$ cat config.mk
export PLATFORM = asap7
export DESIGN_NAME = baud_config_ctrl
export DESIGN_NICKNAME = d
export VERILOG_FILES = /design/src/rtl/baud_config_ctrl.sv
export SDC_FILE = /design/constraint.sdc
export NUM_CORES = 1
export LEC_CHECK = 0
export BUFFER_PORTS_ARGS = -buffer_cell BUFx2_ASAP7_75t_R
export CORE_AREA = 1.5 1.5 7 8.2
export CORNER = BC
export CTS_CLUSTER_DIAMETER = 5
export CTS_CLUSTER_SIZE = 30
export DETAILED_ROUTE_END_ITERATION = 10
export DIE_AREA = 0 0 8.5 9.7
export PLACE_DENSITY = 0.82
export SYNTH_ARGS = -nofsm -noshare
export SYNTH_HDL_FRONTEND = slang
export SYNTH_SLANG_ARGS = --single-unit
$ cat constraint.sdc
# times in ps, capacitances in fF
create_clock -name i_clock -period 370 [get_ports i_clock]
set_input_delay 55.5 -clock i_clock [delete_from_list [all_inputs] [get_ports i_clock]]
set_output_delay 55.5 -clock i_clock [all_outputs]
set_load 0.5 [all_outputs]
$ cat src/rtl/baud_config_ctrl.sv
// -----------------------------------------------------------------------------
// baud_config_ctrl
//   Changes the UART baud rate at run time without glitching a frame. A single
//   requester hands over a baud index over a valid/ready handshake. The
//   controller waits until TX and RX have both been idle for GUARD_CYCLES
//   consecutive cycles. It then loads the new divisor into the baud-rate
//   generator and pulses the generator reset for one cycle.
//
//   Optional feature: define BAUD_CFG_TIMEOUT_EN to bound the idle wait to
//   TIMEOUT_CYCLES cycles. On expiry the controller pulses o_cfg_err and drops
//   the request. Without the macro the wait is unbounded and o_cfg_err is 0.
//
// Ports
//   i_clock      system clock, rising edge
//   i_reset      synchronous active-high reset
//   i_cfg_valid  configuration request
//   i_cfg_sel    baud index 0..7 = 1200,2400,4800,9600,19200,38400,57600,115200
//   o_cfg_ready  high only while IDLE
//   i_tx_busy    transmitter frame in progress
//   i_rx_busy    receiver frame in progress
//   o_div        registered divisor to the baud generator
//   o_gen_reset  one-cycle generator reset, high during APPLY
//   o_cfg_done   one-cycle pulse after a successful apply
//   o_cfg_err    one-cycle pulse on idle-wait timeout (macro builds only)
//   o_cur_sel    registered, currently applied baud index
// -----------------------------------------------------------------------------
module baud_config_ctrl #(
  parameter int CLK_FREQ       = 50_000_000,
  parameter int NB_DIV         = 16,
  parameter int DEFAULT_SEL    = 7,
  parameter int GUARD_CYCLES   = 4,
  parameter int TIMEOUT_CYCLES = 1_000_000,
  parameter int NB_TIMEOUT     = 24
) (
  input  logic              i_clock,
  input  logic              i_reset,
  input  logic              i_cfg_valid,
  input  logic [2:0]        i_cfg_sel,
  output logic              o_cfg_ready,
  input  logic              i_tx_busy,
  input  logic              i_rx_busy,
  output logic [NB_DIV-1:0] o_div,
  output logic              o_gen_reset,
  output logic              o_cfg_done,
  output logic              o_cfg_err,
  output logic [2:0]        o_cur_sel
);

  localparam int GW = (GUARD_CYCLES > 1) ? $clog2(GUARD_CYCLES) : 1;

  // Divisor for one baud rate. Integer truncation, then clamped so that the
  // generator never sees 0 and the value always fits in NB_DIV bits.
  function automatic logic [NB_DIV-1:0] calc_div(input longint baud);
    longint q;
    longint max_div;
    max_div = (longint'(1) << NB_DIV) - 1;
    q       = longint'(CLK_FREQ) / (baud * 16) - 1;
    if (q < 1)       q = 1;
    if (q > max_div) q = max_div;
    return NB_DIV'(q);
  endfunction

  localparam logic [NB_DIV-1:0] DIV0 = calc_div(1200);
  localparam logic [NB_DIV-1:0] DIV1 = calc_div(2400);
  localparam logic [NB_DIV-1:0] DIV2 = calc_div(4800);
  localparam logic [NB_DIV-1:0] DIV3 = calc_div(9600);
  localparam logic [NB_DIV-1:0] DIV4 = calc_div(19200);
  localparam logic [NB_DIV-1:0] DIV5 = calc_div(38400);
  localparam logic [NB_DIV-1:0] DIV6 = calc_div(57600);
  localparam logic [NB_DIV-1:0] DIV7 = calc_div(115200);

  // Constant table lookup; reduces to an 8-way mux of constants.
  function automatic logic [NB_DIV-1:0] div_of(input logic [2:0] sel);
    logic [NB_DIV-1:0] d;
    case (sel)
      3'd0:    d = DIV0;
      3'd1:    d = DIV1;
      3'd2:    d = DIV2;
      3'd3:    d = DIV3;
      3'd4:    d = DIV4;
      3'd5:    d = DIV5;
      3'd6:    d = DIV6;
      default: d = DIV7;
    endcase
    return d;
  endfunction

  localparam logic [2:0] DEF_SEL = 3'(DEFAULT_SEL);

`ifdef BAUD_CFG_TIMEOUT_EN
  typedef enum logic [2:0] {
    S_IDLE, S_WAIT_IDLE, S_APPLY, S_DONE, S_ERR
  } state_t;
`else
  typedef enum logic [2:0] {
    S_IDLE, S_WAIT_IDLE, S_APPLY, S_DONE
  } state_t;
`endif

  state_t          state;
  logic [GW-1:0]   guard_cnt;
  logic [2:0]      sel_lat;
  logic            line_busy;

  assign line_busy = i_tx_busy | i_rx_busy;

`ifdef BAUD_CFG_TIMEOUT_EN
  logic [NB_TIMEOUT-1:0] tmo_cnt;
  logic                  tmo_hit;

  // The counter holds k-1 on the k-th WAIT_IDLE edge, so a hit here means
  // WAIT_IDLE has already lasted TIMEOUT_CYCLES cycles.
  assign tmo_hit = (tmo_cnt == NB_TIMEOUT'(TIMEOUT_CYCLES - 1));
`else
  logic unused_timeout_cfg;
  assign unused_timeout_cfg = ((TIMEOUT_CYCLES + NB_TIMEOUT) != 0);
`endif

  always_ff @(posedge i_clock) begin
    if (i_reset) begin
      state       <= S_IDLE;
      o_cfg_ready <= 1'b1;
      o_div       <= div_of(DEF_SEL);
      o_cur_sel   <= DEF_SEL;
      o_gen_reset <= 1'b0;
      o_cfg_done  <= 1'b0;
      o_cfg_err   <= 1'b0;
      guard_cnt   <= '0;
`ifdef BAUD_CFG_TIMEOUT_EN
      tmo_cnt     <= '0;
`endif
    end else begin
      // Status outputs are single-cycle pulses by default.
      o_gen_reset <= 1'b0;
      o_cfg_done  <= 1'b0;
      o_cfg_err   <= 1'b0;

      case (state)
        S_IDLE: begin
          guard_cnt <= '0;
`ifdef BAUD_CFG_TIMEOUT_EN
          tmo_cnt   <= '0;
`endif
          if (i_cfg_valid && o_cfg_ready) begin
            sel_lat     <= i_cfg_sel;
            o_cfg_ready <= 1'b0;
            state       <= S_WAIT_IDLE;
          end
        end

        S_WAIT_IDLE: begin
`ifdef BAUD_CFG_TIMEOUT_EN
          tmo_cnt <= tmo_cnt + 1'b1;
`endif
          if (!line_busy && guard_cnt == GW'(GUARD_CYCLES - 1)) begin
            // Divisor and index load on the edge into APPLY so both are
            // already valid while the generator reset is asserted.
            o_div       <= div_of(sel_lat);
            o_cur_sel   <= sel_lat;
            o_gen_reset <= 1'b1;
            state       <= S_APPLY;
          end else begin
            if (line_busy) guard_cnt <= '0;
            else           guard_cnt <= guard_cnt + 1'b1;
`ifdef BAUD_CFG_TIMEOUT_EN
            // Only reached when APPLY was not taken, so APPLY wins a tie.
            if (tmo_hit) begin
              o_cfg_err <= 1'b1;
              state     <= S_ERR;
            end
`endif
          end
        end

        S_APPLY: begin
          o_cfg_done <= 1'b1;
          state      <= S_DONE;
        end

        S_DONE: begin
          o_cfg_ready <= 1'b1;
          state       <= S_IDLE;
        end

`ifdef BAUD_CFG_TIMEOUT_EN
        S_ERR: begin
          o_cfg_ready <= 1'b1;
          state       <= S_IDLE;
        end
`endif

        default: begin
          o_cfg_ready <= 1'b1;
          state       <= S_IDLE;
        end
      endcase
    end
  end

endmodule

* Word-level counts from Yosys, hierarchy flattened
Index checks and enable logic that the tools add are counted.
** Cells by class
- Multiplexer cells :: 11
- Equality and inequality tests :: 12
- Bitwise gates (word level) :: 4
- Add/sub/neg operators :: 1
- Reduce and logical (&&, ||, !) cells :: 13
** Operators by type and width (number)
- 12-bit case mux with 7 select lines :: 1
- 3-bit by 2-bit equality test with 1-bit output, second input constant :: 3
- 3-bit equality test, second input constant :: 3
- 3-bit case mux with 3 select lines :: 1
- 2-bit AND reduction :: 4
- 3-bit by 1-bit equality test with 1-bit output, second input constant :: 2
- 3-bit logical NOT :: 2
- 3-bit 2-to-1 mux :: 2
- 2-bit inequality test, second input constant :: 3
- 2-bit 2-to-1 mux :: 2
- 2-bit case mux with 2 select lines :: 1
- 2-bit OR reduction :: 2
- 1-bit 2-to-1 mux :: 3
- 1-bit NOT :: 3
- 3-bit AND reduction :: 1
- 2-bit by 1-bit adder with 2-bit output, second input constant :: 1
- 2-bit equality test, second input constant :: 1
- 1-bit logical AND :: 2
- 1-bit case mux with 2 select lines :: 1
- 2-bit nonzero test :: 1
- 1-bit logical NOT :: 1
- 1-bit OR :: 1
** Word-level totals
- Logic and storage cells :: 49
- Bits of input ports :: 8
- Register bits after elaboration :: 30
- Output and inout bits :: 23

* Logic depth before layout (Yosys ltp)
- Word-level depth :: 5
- Depth in mapped cells :: 6
- Mapped depth without buffers :: 4

* Worst setup path before layout
Ideal clock, no wire load.
- Path kind :: register to register
- From :: register state[1]
- To :: register o_div[8]
- Stages on the path, launching flop included :: 5
- Clock period less this slack :: 172.1 ps
- Setup slack :: 197.9 ps
- Required time :: 354.7 ps
- Setup time :: 15.3 ps
- Arrival :: 156.8 ps
- Cell sequence :: DFFHQNx1 -> INVx1 -> OR5x2 -> OR4x2 -> NAND2x2
** Between the ends
- Word-level cells in the longest chain between the ends :: 2
** RTL lines
- from (decl) :: line 100 : state_t state;
- from (signal assigned) :: line 121 : state <= S_IDLE;
- from (signal assigned) :: line 147 : state <= S_WAIT_IDLE;
- from (signal assigned) :: line 161 : state <= S_APPLY;
- 3-bit by 1-bit equality test with 1-bit output :: line 138 : case (state)
- 2-bit AND reduction (no source line)
- to (signal assigned) :: line 123 : o_div <= div_of(DEF_SEL);
- to (signal assigned) :: line 158 : o_div <= div_of(sel_lat);
- to (decl) :: line 42 : output logic [NB_DIV-1:0] o_div,
No other way between the ends.
A chain may end at the register's enable or synchronous reset.

* Worst setup path in the final report
- From :: register state[1]
- To :: register o_div[10]
Same word-level chain as after synthesis.

==> impl_results.md <==
* Worst reg-to-reg path cell count at 4
* Congestion Overflow GR at 0
* R2R Setup Slk at 172 ps
* CP peak stage delay at 57 ps
* Sequential element share of the synthesized area at 41.4%
* Setup Crit Path Kind: reg -> reg
* Worst Hold Depth at 2
* Hold_buf cts at 0
* Switching share of power at 28.9%
* Worst Hold Class: in -> reg
* Clk pin slew, worst setup/hold paths at 28 ps
* Vias in the first global route at 1021
* DRT Wirelength at 272 µm
* DRC Markers at 0
* Critical path, cell by cell: INVx1 > OR5x2 > OR4x2 > NAND2x2
* Internal at 128 µW
* Initial Util at 47.9%
* Most common cell after layout, fill and taps aside: BUFx2
* Worst EP required at 398 ps
* CTS tree: done
* Num ports at 31
* Synth warnings at 1
* Leakage at 0.0117 µW
* HPWL after DPL at 222 µm
* Nets at 167
* Fillcell total at 201
* Gpl congestion at 0.495
* Sequential share of power at 63.2%
* Max-slew violations at 0
* Largest family of logic cells by synthesized area: simple AND/OR/NAND/NOR gates
* Power per Cell Area at 9350 mW/mm²
* TNS Setup at 0 ps
* Min-delay src: i_cfg_sel[2]
* Combinational fraction of design power at 14.9%
* Crit Path Max Fanout at 15
* Max VDD drop at 2.87 mV
* Vias at 1096
* Post-CTS Resized at 0
* Worst skew pair latency at 35 ps
* H-tree Lvls at 1
* Die Height at 9.70 µm
* Mapped Cells at 140
* Die area at 82.5 µm²
* RR Startpoint: state[1]$_SDFFE_PP0P_
* CTS sink cnt at 24
* Post-synthesis cell area at 16.9 µm²
* Drt wl/cell at 1.33 µm
* N_diodes at 0
* Minimum clock period after layout at 198 ps
* Status: finished clean
* Clock buffer depth at 2
* Adder-cell share of the synthesized area at 0%
* Synth unique cells at 26
* Area Overhead vs Synth at 14.1%
* Post-synthesis compound-gate area fraction at 16.5%
* #FFs+latches synth at 24
* Worst setup EP type: flip-flop
* Fmax at 5.05 GHz
* First-pass GRT wire length at 450 µm
* Most frequent cells in the layout: BUFx2, DFFHQNx1, INVx1
* Share of the core filled with cells at 54.6%
* Largest net degree at the start of global routing at 19
* Simple-gate portion of the synthesized area at 27.3%
* Clock Power Share at 21.9%
* R2R Path End: o_div[10]$_SDFFE_PP0P_
* Root Buffer: BUFx2
* RSZ-0062 raised after global routing: false
* Slew @ Worst Pin at 77.2 ps
* P_sw at 52.1 µW
* TritonRoute pass-1 iters at 3
* Buffer and inverter count on the worst path at 1
* Critical path's top delay family: simple AND/OR/NAND/NOR gates
* Core Area at 35.3 µm²
* Clk_skew at 2.77 ps
* Chip width at 8.50 µm
* Slew HR at 75.9%
* Max_cap viols at 0
* CP startpoint kind: flip-flop
* XOR/XNOR Fraction of Synth Area at 0.948%
* Crit path DAT at 226 ps
* Period utilization at 53.5%
* Setup repair bufs after CTS at 0
* Layout cell share with drive strength beyond 1 at 32.5%
* Hold Path Sink: sel_lat[2]$_DFFE_PP_
* CTS Buf Count at 3
* Initial drt markers at 56
* Avg Inst Size Synth at 0.121 µm²
* Total GRT Usage at 4.16%
* DR vias/cell at 5.35
* Final Hold Fails at 0
* Rows at 24
* IO buf count at 25
* Antenna viol nets, final at 0
* Final setup vio count at 0
* Max stage delay cell, worst path: OR5x2
## power groups by stage
stage | clock network (µW) | registers (µW) | logic [µW]
2_1_floorplan | 0 | 108 | 36.3
3_3_place_gp | 0 | 118 | 26.0
3_5_place_dp | 0 | 118 | 26.7
4_1_cts | 40.0 | 114 | 26.7
5_1_grt | 42.3 | 115 | 28.1
6_report | 39.5 | 114 | 26.9
## metrics by stage
stage | hold slack, ps | cell area [µm²] | cells | setup slack (ps) | power (µW)
after global routing | 29.6 | 19.3 | 205 | 166 | 185
after global placement | 40.4 | 19.1 | 202 | 163 | 144
after detailed placement | 41.0 | 19.1 | 202 | 160 | 145
final | 31.4 | 19.3 | 205 | 172 | 180
after CTS | 31.2 | 19.3 | 205 | 175 | 181
after floorplan | 39.0 | 17.1 | 144 | 198 | 144
## metal layers
layer	track usage, %	share of wire, %	vias to the layer above	wire, µm
M1	-	-	474	-
M2	9.50	38	545	104
M3	7.88	49	62	134
M4	1.54	9.2	15	25
M5	1.36	2.2	0	6
M6	0	0	0	0
M7	0	0	-	0
## kinds of logic after synthesis
logic type / after synthesis
and+or+nand+nor: 50
buffers and inverters: 39
AOI/OAI and AO/OA: 25
DFF: 24
xor gates and xnor gates: 1
other: 1
## worst register-to-register path, stage delays in order (launching register included)
cell and delay (ps):
DFFHQNx1 54, INVx1 26, OR5x2 58, OR4x2 43
NAND2x2 10
## registers in the layout (all words and copies together) (netlist names)
| signal | cells |
|---|---|
| sel_lat | 3 |
| state | 2 |
| o_cfg_done | 1 |
| o_gen_reset | 1 |
| o_cfg_ready | 1 |
| guard_cnt | 2 |
| o_div | 11 |
| o_cur_sel | 3 |
## worst max path at each step
stage                     depth (start not counted)             startpoint                      to  slack (ps)
after floorplan                                   4  state[1]$_SDFFE_PP0P_   o_div[8]$_SDFFE_PP0P_         198
after global placement                            5                i_reset   o_div[5]$_SDFFE_PP0P_         163
after detailed placement                          5                i_reset   o_div[5]$_SDFFE_PP0P_         160
after CTS                                         4  state[1]$_SDFFE_PP0P_  o_div[10]$_SDFFE_PP0P_         175
after global routing                              4  state[1]$_SDFFE_PP0P_  o_div[10]$_SDFFE_PP0P_         166
final                                             4  state[1]$_SDFFE_PP0P_  o_div[10]$_SDFFE_PP0P_         172
## cell type report
cell class              count  area [µm²]  share of cell area [%]
clock buffers               3       0.219                    1.13
inverters                  24        1.06                    5.52
multi-input cells          76        7.57                    39.2
flip-flops and latches     24        7.00                    36.3
well taps                  48        1.40                    7.26
tie cells                   5       0.219                    1.13
repair buffers             25        1.82                    9.45
## cell usage after synthesis
| master | instances | area, µm² |
|---|---|---|
| AOI21x1 | 1 | 0.117 |
| NAND2x2 | 2 | 0.292 |
| BUFx2 | 11 | 0.802 |
| NOR2x1 | 12 | 1.05 |
| AND3x1 | 10 | 0.875 |
| AOI211x1 | 4 | 0.700 |
| OR3x1 | 10 | 0.875 |
| AND4x1 | 2 | 0.204 |
| OR2x2 | 1 | 0.0875 |
| OA211x2 | 5 | 0.583 |
| OA21x2 | 2 | 0.204 |
| AND2x2 | 7 | 0.612 |
| BUFx3 | 2 | 0.175 |
| AO21x1 | 11 | 0.962 |
| OAI21x1 | 1 | 0.117 |
| OR4x2 | 2 | 0.233 |
| INVx1 | 23 | 1.01 |
| AO21x2 | 1 | 0.102 |
| NAND2x1 | 3 | 0.262 |
| OR5x2 | 1 | 0.131 |
| INVx2 | 1 | 0.0583 |
| BUFx4f | 1 | 0.117 |
| TIELOx1 | 1 | 0.0437 |
| XOR2x2 | 1 | 0.160 |
| BUFx6f | 1 | 0.146 |
| DFFHQNx1 | 24 | 7.00 |
Power figures use the tool's default switching activity.
